`src/rtl/irq_ctrl_pkg.sv`:
```
// Shared constants and helpers for the interrupt controller: register offsets,
// source count and the priority encoder used to build the ID register.
package irq_ctrl_pkg;

    localparam int NSRC = 6;

    localparam logic [1:0] IRQ_PEND = 2'd0;
    localparam logic [1:0] IRQ_MASK = 2'd1;
    localparam logic [1:0] IRQ_MODE = 2'd2;
    localparam logic [1:0] IRQ_ID   = 2'd3;

    localparam int ID_VALID_BIT = 31;

    // Lowest set index wins; scanning downward lets the last hit be the lowest.
    function automatic logic [2:0] priorityIndex(input logic [NSRC-1:0] vec);
        priorityIndex = 3'd0;
        for (int i = NSRC - 1; i >= 0; i--) begin
            if (vec[i]) begin
                priorityIndex = 3'(i);
            end
        end
    endfunction

endpackage

```
`src/rtl/irq_sync_edge.sv`:
```
// Per-source synchroniser with a one-cycle history flop, giving the
// synchronised level and a single-cycle rising-edge strobe.
module irq_sync_edge #(
    parameter int SYNC_STAGES = 2
) (
    input  logic clk,
    input  logic reset,
    input  logic src,
    output logic s,
    output logic rise
);

    logic [SYNC_STAGES-1:0] syncChain;
    logic                   prev;

    // prev follows s in every mode so a later switch to edge mode sees no false edge.
    always_ff @(posedge clk or negedge reset) begin
        if (!reset) begin
            syncChain <= '0;
            prev      <= 1'b0;
        end else begin
            syncChain <= {syncChain[SYNC_STAGES-2:0], src};
            prev      <= s;
        end
    end

    assign s    = syncChain[SYNC_STAGES-1];
    assign rise = s & ~prev;

endmodule

```
`src/rtl/irq_ctrl.sv`:
```
// Interrupt controller feeding HWInt[7:2]: synchronises sources, latches them
// as edge/level pending bits, masks them and exposes a small bus register file.
module irq_ctrl
    import irq_ctrl_pkg::*;
#(
    parameter int SYNC_STAGES = 2
) (
    input  logic            clk,
    input  logic            reset,
    input  logic [NSRC-1:0] irq_src,
    input  logic            sel,
    input  logic            we,
    input  logic [1:0]      addr,
    input  logic [31:0]     wdata,
    output logic [31:0]     rdata,
    output logic [NSRC-1:0] hwint
);

    logic [NSRC-1:0] syncLevel;
    logic [NSRC-1:0] syncRise;
    logic [NSRC-1:0] pend;
    logic [NSRC-1:0] mask;
    logic [NSRC-1:0] mode;
    logic [NSRC-1:0] pendNext;
    logic [NSRC-1:0] active;
    logic [NSRC-1:0] wBits;
    logic [NSRC-1:0] pendClear;
    logic [NSRC-1:0] modeChange;
    logic [31:0]     idValue;
    logic            writeEn;
    logic            unusedWdata;

    for (genvar i = 0; i < NSRC; i++) begin : gSync
        irq_sync_edge #(
            .SYNC_STAGES(SYNC_STAGES)
        ) uSync (
            .clk  (clk),
            .reset(reset),
            .src  (irq_src[i]),
            .s    (syncLevel[i]),
            .rise (syncRise[i])
        );
    end

    assign writeEn     = sel & we;
    assign wBits       = wdata[NSRC-1:0];
    assign unusedWdata = ^wdata[31:NSRC];
    assign pendClear   = (writeEn && addr == IRQ_PEND) ? wBits : '0;
    assign modeChange  = (writeEn && addr == IRQ_MODE) ? (wBits ^ mode) : '0;

    // Edge bits: a new edge beats a simultaneous W1C. Level bits track s.
    // A mode change on a bit drops whatever it had pending.
    assign pendNext = ~modeChange &
                      ((mode & (syncRise | (pend & ~pendClear))) | (~mode & syncLevel));

    assign active = pend & mask;

    always_ff @(posedge clk or negedge reset) begin
        if (!reset) begin
            pend  <= '0;
            mask  <= '0;
            mode  <= '0;
            hwint <= '0;
        end else begin
            pend  <= pendNext;
            hwint <= active;
            if (writeEn && addr == IRQ_MASK) begin
                mask <= wBits;
            end
            if (writeEn && addr == IRQ_MODE) begin
                mode <= wBits;
            end
        end
    end

    always_comb begin
        idValue               = '0;
        idValue[ID_VALID_BIT] = |active;
        idValue[2:0]          = priorityIndex(active);
    end

    always_comb begin
        rdata = '0;
        if (sel) begin
            case (addr)
                IRQ_PEND: rdata = {{(32-NSRC){1'b0}}, pend};
                IRQ_MASK: rdata = {{(32-NSRC){1'b0}}, mask};
                IRQ_MODE: rdata = {{(32-NSRC){1'b0}}, mode};
                default:  rdata = idValue;
            endcase
        end
    end

endmodule

```
`config.mk`:
```
export PLATFORM = asap7
export DESIGN_NAME = irq_ctrl
export DESIGN_NICKNAME = d
export VERILOG_FILES = /design/src/rtl/irq_ctrl_pkg.sv /design/src/rtl/irq_sync_edge.sv /design/src/rtl/irq_ctrl.sv
export SDC_FILE = /design/constraint.sdc
export NUM_CORES = 1
export LEC_CHECK = 0
export ABC_AREA = 1
export BUFFER_PORTS_ARGS = -buffer_cell BUFx2_ASAP7_75t_R
export CELL_PAD_IN_SITES_DETAIL_PLACEMENT = 0
export CELL_PAD_IN_SITES_GLOBAL_PLACEMENT = 1
export CORE_ASPECT_RATIO = 1.2
export CORE_UTILIZATION = 40
export CORNER = WC
export DETAILED_ROUTE_END_ITERATION = 8
export PLACE_DENSITY_LB_ADDON = 0.1
export SLEW_MARGIN = 20
export SYNTH_ARGS = -nofsm -noshare
export SYNTH_HDL_FRONTEND = slang
export SYNTH_SLANG_ARGS = --single-unit
```
`constraint.sdc`:
```
# times in ps, capacitances in fF
create_clock -name clk -period 300 [get_ports clk]
set_clock_uncertainty 15 [all_clocks]
set_input_delay 15 -clock clk [delete_from_list [all_inputs] [get_ports clk]]
set_output_delay 15 -clock clk [all_outputs]
set_load 10 [all_outputs]
```
==> metrics.yaml <==
outcome:
  status: "finished with violations"
  violations: "negative setup slack"
critical_path:
  slowest_stage: "DFFASRHQNx1"
  cpLargestDelayFamily: "simple AND/OR/NAND/NOR gates"
  worstSetupStartpointType: "flop"
  endpoint_kind: "primary output"
  cpMostUsedCell: "NOR2x1"
  crit_buf_inv: 1
  critPathMaxFanout: 2
  cp.required_ps: 270
  slowest_delay_ps: 111
  crit_type: "reg2out"
  cp_num_cells: 6
  crit_arrival_ps: 369
  r2r_cells: 5
  cp_cell_sequence: "NOR2x1 > OR2x2 > NOR2x1 > NAND2x1 > AOI21x1 > BUFx6f"
drt:
  drc: 0
  wl_per_cell_um: 1.291
  final_antenna_net_count: 0
  drt-total-wl_um: 581
  drt_iter0_drc: 8
  via_per_inst: 4.869
  firstDrtPassIters: 3
  routed-via-count: 2191
floorplanning:
  die_h_um: 11.71
  io_pins: 82
  die_area_um2: 118.2
  die_w_um: 10.09
  core_um2: 76.03
  initial_utilization_pct: 41.36
  rows: 35
timing:
  finalCritPeriodShare_pct: 133.2
  fmax_mhz: 2503
  finalSetupViolCount: 7
  tns_ps: -615.6
  slew_viol_final: 0
  rsz0062_at_grt: "true"
  max_slew_margin_pct: 64.82
  layout_setup_ws_ps: -99.47
  period_needed_ps: 399.5
  final_hold_viol_count: 0
  hold_slack_ps: 12.54
  worst_pin_slew_ps: 112.6
cts:
  cts_max_path_buffers: 2
  numCtsBuffers: 5
  cts_root_buf: "BUFx2"
  htree_num_levels: 2
  clk_pin_slew_worst_paths_ps: 62
  cts.sinks: 42
  cts_tree: "built"
  clock_latency_ps: 81
grt:
  first_global_vias: 2264
  grt.total_usage_pct: 6.566
  overflow: 0
  grt_max_degree: 26
  grt_pass1_wl_um: 982
cells_and_area:
  drive_above_1_share_pct: 40.26
  nFillCells: 432
  multi_input_area_um2: 11.31
  areaGrowthSynthToFinish_pct: 39.27
  diodes: 0
  nets: 424
  finish.utilization_pct: 57.60
  stdcell_count: 450
  final-seq-area_um2: 15.92
pwr:
  irDropWorstVdd_v: 0.002596
  p_per_area_nw_per_um2: 8421
  p_leak_nw: 402.1
synthesis:
  ys_ff_latch: 42
  ys_seq_area_share_pct: 50.63
  synth_cell_types: 27
  syn_avg_cell_area_um2: 0.1436
  synth_area_um2: 31.45
  synthCells: 219
  yosysWarnings: 1
min_path:
  holdPathStages: 5
  hp-class: "in2reg"
placement:
  place_congestion: 0.5252
  port_buffers: 30
  placed_cells: 383
  dpl.hpwl_um: 427.6
  pre_cts_slack_ps: -24.75
run:
  maxCapViolCount: 0
-- flip-flops by register name, summed over array words and instances (netlist names) --
register               cells
hwint                      6
pend                       6
gSync.uSync.prev           6
gSync.uSync.syncChain     12
mask                       6
mode                       6
-- synthesized netlist by cell type --
| cell | number | area (um^2) |
|---|---|---|
| AOI211x1 | 1 | 0.1750 |
| INVx2 | 1 | 0.05832 |
| XNOR2x2 | 6 | 0.9623 |
| OAI21x1 | 14 | 1.633 |
| NOR2x1 | 29 | 2.537 |
| INVx4 | 1 | 0.08748 |
| TIELOx1 | 1 | 0.04374 |
| OA21x2 | 3 | 0.3062 |
| DFFASRHQNx1 | 42 | 15.92 |
| NAND2x1 | 5 | 0.4374 |
| AO21x1 | 9 | 0.7873 |
| INVx1 | 30 | 1.312 |
| BUFx12f | 1 | 0.2624 |
| TIEHIx1 | 1 | 0.04374 |
| BUFx3 | 1 | 0.08748 |
| AO21x2 | 4 | 0.4082 |
| OR2x2 | 1 | 0.08748 |
| OAI22x1 | 1 | 0.1458 |
| AND4x1 | 1 | 0.1021 |
| OR4x1 | 1 | 0.1021 |
| OR3x1 | 13 | 1.137 |
| AND3x1 | 4 | 0.3499 |
| BUFx2 | 28 | 2.041 |
| AOI21x1 | 12 | 1.400 |
| AND2x2 | 6 | 0.5249 |
| AND3x4 | 1 | 0.2041 |
| BUFx6f | 2 | 0.2916 |
-- layer usage --
layer,vias up,global-route usage [%],wire length [um]
M1,912,-,-
M2,1163,12.80,204
M3,88,14.29,302
M4,28,2.486,45
M5,0,2.383,28
M6,0,0,0
M7,-,0,0
-- worst min-delay path: cells and delay by family --
family	cells	cell delay [ps]
buf+inv	5	128
-- placed cells by master (no fill, tap or decap) --
master / netlist / layout
BUFx2: 28 / 108
DFFASRHQNx1: 42 / 42
TIEHIx1: 1 / 42
INVx1: 30 / 29
NOR2x1: 29 / 29
TIELOx1: 1 / 25
OAI21x1: 14 / 14
OR3x1: 13 / 13
AOI21x1: 12 / 12
BUFx3: 1 / 9
AO21x1: 9 / 8
BUFx6f: 2 / 8
XNOR2x2: 6 / 6
AND2x2: 6 / 6
NAND2x1: 5 / 5
AO21x2: 4 / 5
AND3x1: 4 / 4
INVx4: 1 / 3
OA21x2: 3 / 3
INVx2: 1 / 2
OR4x1: 1 / 1
AND4x1: 1 / 1
OAI22x1: 1 / 1
OR2x2: 1 / 1
AOI211x1: 1 / 1
AND3x4: 1 / 1
BUFx5: 0 / 1
-- worst paths after layout --
path                                                  start  slack [ps]                     endpoint
worst max-delay path                                mask[1]         -99                     rdata[2]
worst min-delay path                             irq_src[5]          13  gSync[5].uSync.syncChain[0]
worst max register to register                      pend[4]          11                      pend[4]
worst min register to register  gSync[2].uSync.syncChain[0]          51  gSync[2].uSync.syncChain[1]
max in group asynchronous                             reset         205                     hwint[5]
min in group asynchronous                             reset          15  gSync[5].uSync.syncChain[1]
-- per-stage QoR --
stage	power [mW]	instance area (um^2)
after detailed placement	0.2910	38.26
after global placement	0.2903	38.26
after CTS	0.3700	43.70
final	0.3688	43.80
after global routing	0.3833	43.80
after floorplan	0.2576	34.29
-- final cells by class --
type / count / share of cell area [%]
timing repair buffer: 121 / 21.87
tie: 67 / 6.691
tap: 70 / 4.660
clock buffer: 5 / 0.8322
multi-input combinational: 111 / 25.83
clock inverter: 2 / 0.3995
sequential: 42 / 36.35
inverter: 32 / 3.362
-- report_power, final --
group / switching [mW] / internal, mW
registers: 0.0111 / 0.129
logic: 0.0964 / 0.0729
clock network: 0.0429 / 0.0163
total: 0.150 / 0.218
-- what timing repair did --
item / CTS / global route
endpoints found under the setup margin: 7 / 9
resized for setup: 27 / 2
hold buffers: 54 / 0
endpoints found under the hold margin: 66 / 0
setup buffers: 5 / 2
pin swaps: 6 / 2
cloned: 0 / 0
-- cells by family after synthesis --
logic type             synth area share, %
XOR/XNOR                             3.060
buffers and inverters                13.17
other                               0.2782
AO/OA/AOI/OAI                        15.44
flip-flops                           50.63
AND/OR/NAND/NOR                      17.43
Note: power is estimated with default switching activity, not from simulation.
